### config.mk
export PLATFORM = asap7
export DESIGN_NAME = vector_load_sequencer
export DESIGN_NICKNAME = d
export VERILOG_FILES = /design/src/rtl/vector_load_sequencer_pkg.sv /design/src/rtl/vector_load_sequencer.sv
export SDC_FILE = /design/constraint.sdc
export NUM_CORES = 1
export LEC_CHECK = 0
export ABC_AREA = 1
export BUFFER_PORTS_ARGS = -buffer_cell BUFx4_ASAP7_75t_R
export CORE_UTILIZATION = 45
export CORNER = BC
export DETAILED_ROUTE_END_ITERATION = 8
export PLACE_DENSITY = 0.71
export SLEW_MARGIN = 20
export SYNTH_ARGS = -nofsm -noshare
export SYNTH_HDL_FRONTEND = slang
export SYNTH_SLANG_ARGS = --single-unit
### constraint.sdc
# times in ps, capacitances in fF
create_clock -name clk -period 357 [get_ports clk]
set_input_delay 71.4 -clock clk [delete_from_list [all_inputs] [get_ports clk]]
set_output_delay 71.4 -clock clk [all_outputs]
set_load 1 [all_outputs]
### src/rtl/vector_load_sequencer_pkg.sv
// vector_load_sequencer_pkg: VL encodings, opcode and FSM states shared by the vector load engine.
package vector_load_sequencer_pkg;
  localparam logic [1:0] VL_1   = 2'b00;
  localparam logic [1:0] VL_2   = 2'b01;
  localparam logic [1:0] VL_4   = 2'b10;
  localparam logic [1:0] VL_ILL = 2'b11;
  localparam logic [6:0] VECLOAD_OPCODE = 7'b0000010;
  typedef enum logic [1:0] {IDLE, REQ, WAIT} state_e;
  function automatic logic [1:0] vl_last(input logic [1:0] vl);
    return vl == VL_4 ? 2'd3 : vl == VL_2 ? 2'd1 : 2'd0;
  endfunction
endpackage

### src/rtl/vector_load_sequencer.sv
// vector_load_sequencer: issues one read per vector element and writes each result into WVR/SVR,
// stalling the pipeline until the last element lands.
module vector_load_sequencer
  import vector_load_sequencer_pkg::*;
#(
  parameter int XLEN       = 32,
  parameter int ADDR_W     = 32,
  parameter int VREG_AW    = 5,
  parameter int ELEM_BYTES = 4
) (
  input  logic               clk,
  input  logic               rst,
  input  logic               start_wvr,
  input  logic               start_svr,
  input  logic [1:0]         vl,
  input  logic [ADDR_W-1:0]  base_addr,
  input  logic [VREG_AW-1:0] vd,
  output logic               mem_req,
  output logic [ADDR_W-1:0]  mem_addr,
  input  logic               mem_gnt,
  input  logic               mem_rvalid,
  input  logic [XLEN-1:0]    mem_rdata,
  input  logic               mem_err,
  output logic               vr_we,
  output logic               vr_sel_wide,
  output logic [VREG_AW-1:0] vr_addr,
  output logic [1:0]         vr_elem,
  output logic [XLEN-1:0]    vr_wdata,
  output logic               stall,
  output logic               busy,
  output logic               err
);
  state_e state_q, state_d;
  logic [ADDR_W-1:0] base_q, base_d;
  logic [VREG_AW-1:0] vd_q, vd_d, vr_addr_q, vr_addr_d;
  logic [1:0] idx_q, idx_d, last_q, last_d, vr_elem_q, vr_elem_d;
  logic [XLEN-1:0] vr_wdata_q, vr_wdata_d;
  logic wide_q, wide_d, vr_we_q, vr_we_d, vr_sel_wide_q, vr_sel_wide_d, err_q, err_d;
  always_comb begin
    state_d       = state_q;
    base_d        = base_q;
    vd_d          = vd_q;
    wide_d        = wide_q;
    idx_d         = idx_q;
    last_d        = last_q;
    vr_we_d       = 1'b0;
    vr_sel_wide_d = vr_sel_wide_q;
    vr_addr_d     = vr_addr_q;
    vr_elem_d     = vr_elem_q;
    vr_wdata_d    = vr_wdata_q;
    err_d         = 1'b0;
    case (state_q)
      IDLE: if (start_wvr | start_svr) begin
        if (vl == VL_ILL) err_d = 1'b1;
        else begin
          base_d  = base_addr;
          vd_d    = vd;
          wide_d  = start_wvr;
          last_d  = vl_last(vl);
          idx_d   = 2'd0;
          state_d = REQ;
        end
      end
      REQ: state_d = mem_gnt ? WAIT : REQ;
      WAIT: if (mem_rvalid) begin
        if (mem_err) begin
          err_d   = 1'b1;
          state_d = IDLE;
        end else begin
          vr_we_d       = 1'b1;
          vr_sel_wide_d = wide_q;
          vr_addr_d     = vd_q;
          vr_elem_d     = idx_q;
          vr_wdata_d    = mem_rdata;
          idx_d         = idx_q == last_q ? idx_q : idx_q + 2'd1;
          state_d       = idx_q == last_q ? IDLE : REQ;
        end
      end
      default: state_d = IDLE;
    endcase
  end
  always_ff @(posedge clk or posedge rst) begin
    if (rst) begin
      state_q       <= IDLE;
      base_q        <= '0;
      vd_q          <= '0;
      wide_q        <= 1'b0;
      idx_q         <= '0;
      last_q        <= '0;
      vr_we_q       <= 1'b0;
      vr_sel_wide_q <= 1'b0;
      vr_addr_q     <= '0;
      vr_elem_q     <= '0;
      vr_wdata_q    <= '0;
      err_q         <= 1'b0;
    end else begin
      state_q       <= state_d;
      base_q        <= base_d;
      vd_q          <= vd_d;
      wide_q        <= wide_d;
      idx_q         <= idx_d;
      last_q        <= last_d;
      vr_we_q       <= vr_we_d;
      vr_sel_wide_q <= vr_sel_wide_d;
      vr_addr_q     <= vr_addr_d;
      vr_elem_q     <= vr_elem_d;
      vr_wdata_q    <= vr_wdata_d;
      err_q         <= err_d;
    end
  end
  // address wraps modulo 2^ADDR_W by truncation
  assign mem_addr    = base_q + ADDR_W'(idx_q) * ADDR_W'(ELEM_BYTES);
  assign mem_req     = state_q == REQ;
  assign stall       = state_q != IDLE;
  assign busy        = stall;
  assign vr_we       = vr_we_q;
  assign vr_sel_wide = vr_sel_wide_q;
  assign vr_addr     = vr_addr_q;
  assign vr_elem     = vr_elem_q;
  assign vr_wdata    = vr_wdata_q;
  assign err         = err_q;
endmodule
==> impl_results.md, run 1 <==
- Drt drc: 0
- Post-Synthesis Cells: 485
- Final ANT Viol Nets: 0
- Register area: ~33 µm²
- Drt pass-1 iters: 2
- GR Util M2: 18.67%
- Clock skew: 3.635 ps
- Max VDD drop: 4.489 mV
- Number of global-route vias before repair: 4,767
- Congestion Overflow GR: 0
- Layer with the highest usage: M2
- Total CTS buffers: 9
- Clock buffer depth: 2
- Number of synthesized register bits: 86
- Status: complete, no violations
- Avg Cell Area, Syn: 0.1404 µm²
- M3 Resource Use GR: 17.42%
- Final WL: about 1400 µm
- P per Cell Area: 22,780 nW/µm²
- TritonCTS Sinks: 86
- Ys async rst share: 100.0%
- Vias/cell: 5.845
- Startpoint Class: register
- Share of the synthesized area in the top cell type: 47.87%
- Post-Syn Area: 68.10 µm²
- Worst Tran Pin Value: 132.0 ps
- Required @ worst endpoint: 286 ps
- Worst slack, placed: 31.87 ps
- Core area: 148.9 µm²
- DRT iter0 DRCs: 136
- Total power: 0.002106 W
- Via count: 4,834
- Top-count cell post-synth: NOR2x1
- Cell count after placement: 798
- Final period utilization: a little over nine tenths
- Static leakage: between 40 and 50 nW
- Synth warn: 1
- GRT Total Usage: 8.891%
- Starting Density: 45.73%
- Hold Vio Cnt, Final: 0
- Synth top area cells: DFFASRHQNx1 48%, NOR2x1 15%, AO21x1 9.2%, INVx1 4.9%, XOR2x2 4.2%
- M4 Track Usage GR: under 10%
- Worst skew pair latency: 49 ps
- Worst Setup End Kind: output port
- Hold Crit Class: input pin to register
- CP Max Fanout: 7
- Final cell count without fillers: 827
- H-tree levels: 3
- Final setup fails: 0
- Max cap viols: 0
- Yosys top cell by area: DFFASRHQNx1
- Die Height: 14.30 µm
- Clk root buf: BUFx4
- CTS tree: built
- Sequential fraction of the synthesis area: a little under half
- FP Rows: 45
- Dpl hpwl: 1111 µm
- Min Tclk post-route: 350.0 ps
- Die Area: about 200 µm²
- Placer Congestion: roughly 0.55
- Port buffer count: between 150 and 200
- Die extent in x: 14.30 µm
- Critical path data arrival time: between 200 and 300 ps
- Final Instance Area: slightly above 90 µm²
- RSZ-0062 raised after global routing: yes
- Antenna fix cells: 0
- Fmax achieved: ~2.9 GHz
- Setup_tns: 0 ps
- DR WL/cell: 1.732 µm
- Fillers: 827
- Placed cell area: between 80 and 90 µm²
- Synth-to-layout area growth: 35.75%
- Commonest cells in the netlist: 115 x NOR2x1, 86 x DFFASRHQNx1, 76 x INVx1
- Multi-input gate area: a little over 30 µm²
- Relative slew slack: between 50% and 60%
- Final nets: roughly 810
- Main synth FF type: DFFASRHQNx1
- Crit Path Class: register to output port
- Top-level I/O count: 155
- Largest net degree at the start of global routing: 51
- Library cells used by synthesis: 28
- Share of layout cells above drive strength 1: 34.74%
- Clock transition at path regs: approximately 21 ps
- Fin. max-slew vios: 0
- First-pass GRT wire length: between 2000 and 2500 µm
- Final setup margin: around 7 ps
[metal layers]
metal / wire, µm / vias up
M7: 0 / -
M2: 514 / 2541
M4: 108 / 124
M5: 113 / 2
M3: 695 / 286
M1: - / 1881
M6: 0 / 0
[registers in the layout, summed over array words and instances (netlist names)]
register     cells
vr_we            1
idx_q            2
vr_addr          5
vd_q             5
state_q          2
wide_q           1
base_q          32
err              1
last_q           2
vr_wdata        32
vr_elem          2
vr_sel_wide      1
[layout make-up]
| cell class | instances | share of cell area, % |
|---|---|---|
| Sequential cell | 86 | 35.26 |
| Tap cell | 90 | 2.839 |
| Multi-Input combinational cell | 299 | 33.04 |
| Timing Repair Buffer | 172 | 19.10 |
| Clock buffer | 11 | 1.435 |
| Clock inverter | 5 | 0.5047 |
| Inverter | 78 | 3.753 |
| Tie cell | 86 | 4.069 |
[what timing repair did]
item | 4_1_cts | 5_1_grt
gates resized for setup | 1 | 14
setup endpoints to repair | 17 | 9
hold buffers | 0 | 0
hold endpoints to repair | 0 | 0
setup buffers | 5 | 8
pin swaps | 6 | 16
[final timing paths]
check | cells past startpoint | startpoint | end | slack [ps]
max reg2reg | 7 | state_q[0] | vr_wdata[4] | 119
min in group asynchronous | 2 | rst | vr_wdata[14] | 48
min | 2 | base_addr[7] | base_q[7] | 38
max | 9 | idx_q[1] | mem_addr[27] | 7
min reg2reg | 1 | last_q[1] | last_q[1] | 42
max in group asynchronous | 3 | rst | vr_wdata[15] | 225
[cells by family (layout without fill, tap and decap cells)]
group,count (synthesis),after routing,synth area share (%)
and+or+nand+nor,176,176,24.64
buffers and inverters,99,266,7.814
AOI/OAI and AO/OA,97,97,13.42
DFF,86,86,47.87
xor gates and xnor gates,25,25,5.887
adders and majority gates,1,1,0.2997
other,1,86,0.06423
[worst max-delay path, stage by stage, from the launching register on]
cell         delay, ps
DFFASRHQNx1         48
INVx2               13
FAx1                32
NOR2x2              20
NAND2x2             19
NOR2x2              22
BUFx3               21
NAND3x1             11
XOR2x2              28
BUFx6f              11
[layout by cell type (no fill, tap or decap)]
| cell type | n |
|---|---|
| BUFx4 | 158 |
| NOR2x1 | 112 |
| DFFASRHQNx1 | 86 |
| TIEHIx1 | 86 |
| INVx1 | 74 |
| AO21x1 | 72 |
| NAND2x1 | 19 |
| XOR2x2 | 18 |
| BUFx3 | 14 |
| NOR2x2 | 10 |
| AO21x2 | 9 |
| NAND2x2 | 8 |
| AND2x2 | 8 |
| NAND3x1 | 8 |
| XNOR2x2 | 7 |
| AOI21x1 | 6 |
| OAI21x1 | 6 |
| BUFx6f | 6 |
| AND3x1 | 5 |
| INVx2 | 4 |
| OR2x2 | 3 |
| INVx4 | 3 |
| BUFx4f | 3 |
| AOI22x1 | 2 |
| NOR3x1 | 2 |
| INVx5 | 2 |
| AO22x1 | 1 |
| OA21x2 | 1 |
| OR4x1 | 1 |
| FAx1 | 1 |
| BUFx8 | 1 |
| BUFx12 | 1 |
[power breakdown]
part,internal [W],switching [W],total (W)
clock network,0.000102,0.000136,0.000237
logic,0.000637,0.000438,0.00107
registers,0.000613,0.000182,0.000794
total,0.00135,0.000755,0.00211
[metrics by stage]
stage / hold slack (ps) / util [%]
after detailed placement: 41.57 / 59.74
after floorplan: 39.64 / -
final: 37.81 / 62.08
after global routing: 34.09 / 62.08
after global placement: 42.17 / 59.74
after CTS: 36.12 / 61.24
(Power assumes the default switching activity.)
==> run 2: changes to the inputs <==
- REMOVE_ABC_BUFFERS: unset -> 1
- clock period: 357 -> 430 ps (I/O delays scaled with it)
==> run 2 against run 1 <==
- worst setup slack better by 31 ps
- clock skew down 0.15 ps
- utilization is 1.4 points lower
- largest power group unchanged
==> impl_results.md, run 2 (same netlist as run 1, synthesis figures left out) <==
- Crit Path Class: register to output port
- Max cap viols: 0 (unchanged)
- DRT iter0 DRCs: 66 (-51%)
- GRT Total Usage: 8.291% (-0.60 points)
- Drt pass-1 iters: 3 (+1)
- FP Rows: 45 (unchanged)
- Hold Vio Cnt, Final: 0 (unchanged)
- Drt drc: 0 (unchanged)
- Total power: 0.001717 W (-18%)
- Fillers: 844 (+2.1%)
- Placer Congestion: 0.5332 (-3.7%)
- Worst skew pair latency: 48 ps (about the same)
- Max VDD drop: 3.646 mV (-19%)
- Final setup fails: 0 (unchanged)
- Final ANT Viol Nets: 0 (unchanged)
- Worst slack, placed: 89.12 ps (+57.25 ps)
- H-tree levels: 3 (unchanged)
- Final period utilization: 91.13%
- Commonest non-fill, non-tap cell in the layout: BUFx4
- Final core area utilization: 60.71% (-1.4 points)
- CTS tree: built
- Top-level I/O count: 155 (unchanged)
- DR WL/cell: 1.654 µm (-4.5%)
- Final nets: 796 (-1.8%)
- Clock transition at path regs: 19 ps (-2 ps)
- Multi-input gate area: 30.14 µm² (-1.3%)
- Relative slew slack: 48.50% (-10 points)
- Startpoint Class: register
- Dpl hpwl: 1066 µm (-4.0%)
- Fmax achieved: 2.552 GHz
- Total CTS buffers: 9 (unchanged)
- Clk root buf: BUFx4
- Fin. max-slew vios: 0 (unchanged)
- Crit path launch: idx_q[0]
- Hold-fix buffers at CTS: 0 (unchanged)
- Port buffer count: 154 (unchanged)
- Commonest non-fill, non-tap cells in the layout: 163 x BUFx4, 115 x NOR2x1, 86 x DFFASRHQNx1, 86 x TIEHIx1, 75 x INVx1
- PostCTS Resize Cnt: 0 (-1)
- RSZ-0062 raised after global routing: no
- Number of global-route vias before repair: 4,628 (-2.9%)
- Antenna fix cells: 0 (unchanged)
- Hold_ws: 42.26 ps (+4.449 ps)
- Min Tclk post-route: just under 400 ps
- Clock buffer depth: 2 (unchanged)
- Core area: 148.9 µm² (unchanged)
- Status: complete, no violations
- Final WL: 1343 µm (-6.2%)
- Hold Crit Class: register to register
- Clock skew: 3.484 ps (-0.1509 ps)
- Setup_tns: 0 ps (unchanged)
- Synth-to-layout area growth: 32.78%
- Congestion Overflow GR: 0 (unchanged)
- First-pass GRT wire length: 2204 µm (-6.5%)
- Required @ worst endpoint: 344 ps (+58 ps)
- TritonCTS Sinks: 86 (unchanged)
- Worst reg2reg path startpoint: state_q[1]
- Worst Setup End Kind: output port
- Worst Tran Pin Value: 164.8 ps (+32.79 ps)
- Starting Density: 45.73% (unchanged)
- Share of layout cells above drive strength 1: 32.27% (-2.5 points)
- Vias/cell: 5.829 (-0.28%)
- Die Area: 204.5 µm² (unchanged)
- P per Cell Area: 18,990 nW/µm² (-17%)
- # Post-CTS Setup Buffers: 0 (-5)
- Hold wc startpoint: last_q[1]
- Largest net degree at the start of global routing: 47 (-7.8%)
- Critical path data arrival time: 306 ps (+27 ps)
- Die Height: 14.30 µm (unchanged)
- Static leakage: 43.96 nW (-5.4%)
- CP Max Fanout: 7 (unchanged)
- Final setup margin: 38.16 ps (+31.17 ps)
- Register area: 32.60 µm² (unchanged)
- Via count: 4,733 (-2.1%)
- Die extent in x: 14.30 µm (unchanged)
==> run 2: cell type report <==
class / count / area share [%]
sequential: 86 / 36.05
multi-input combinational: 299 / 33.33
inverter: 78 / 3.821
clock buffer: 11 / 1.354
timing repair buffer: 157 / 17.87
clock inverter: 5 / 0.5160
tap: 90 / 2.902
tie: 86 / 4.160
==> run 2: per-stage QoR <==
step	instance area, µm²	std cells
global placement	88.73	796
detailed placement	88.73	796
floorplan	69.94	549
global route	90.43	812
finish	90.43	812
CTS	90.43	812
==> run 2: final timing paths <==
check	endpoint	slack, ps	depth (start not counted)
hold / removal	last_q[1]	42	1
hold reg to reg	last_q[1]	42	1
setup reg to reg	base_q[15]	180	6
min in group asynchronous	base_q[31]	72	2
setup / recovery	mem_addr[24]	38	10
max in group asynchronous	vr_wdata[22]	273	3
==> run 2: report_power, final <==
part           leakage, nW  internal, W  total (W)  switching (W)
clock network         1.32    0.0000770   0.000187       0.000110
logic                 32.8     0.000518   0.000866       0.000348
registers             9.89     0.000509   0.000664       0.000155
total                 44.0      0.00110    0.00172       0.000613
==> run 2: per-layer routing <==
layer	wire length (µm)	track usage [%]	vias to the layer above	share of wire [%]
M1	-	-	1851	-
M2	491	17.46	2516	37
M3	598	15.02	292	45
M4	183	5.010	74	14
M5	70	3.627	0	5.2
M6	0	0	0	0
M7	0	0	-	0
==> run 2: worst max-delay path, stage by stage, from the launching register on <==
cell and delay (ps):
DFFASRHQNx1 61, NOR2x1 19, FAx1 33, NOR2x2 19
NAND2x2 20, NOR2x2 22, NAND2x1 21, NOR2x1 17
AOI21x1 17, NOR2x2 8, BUFx4 18
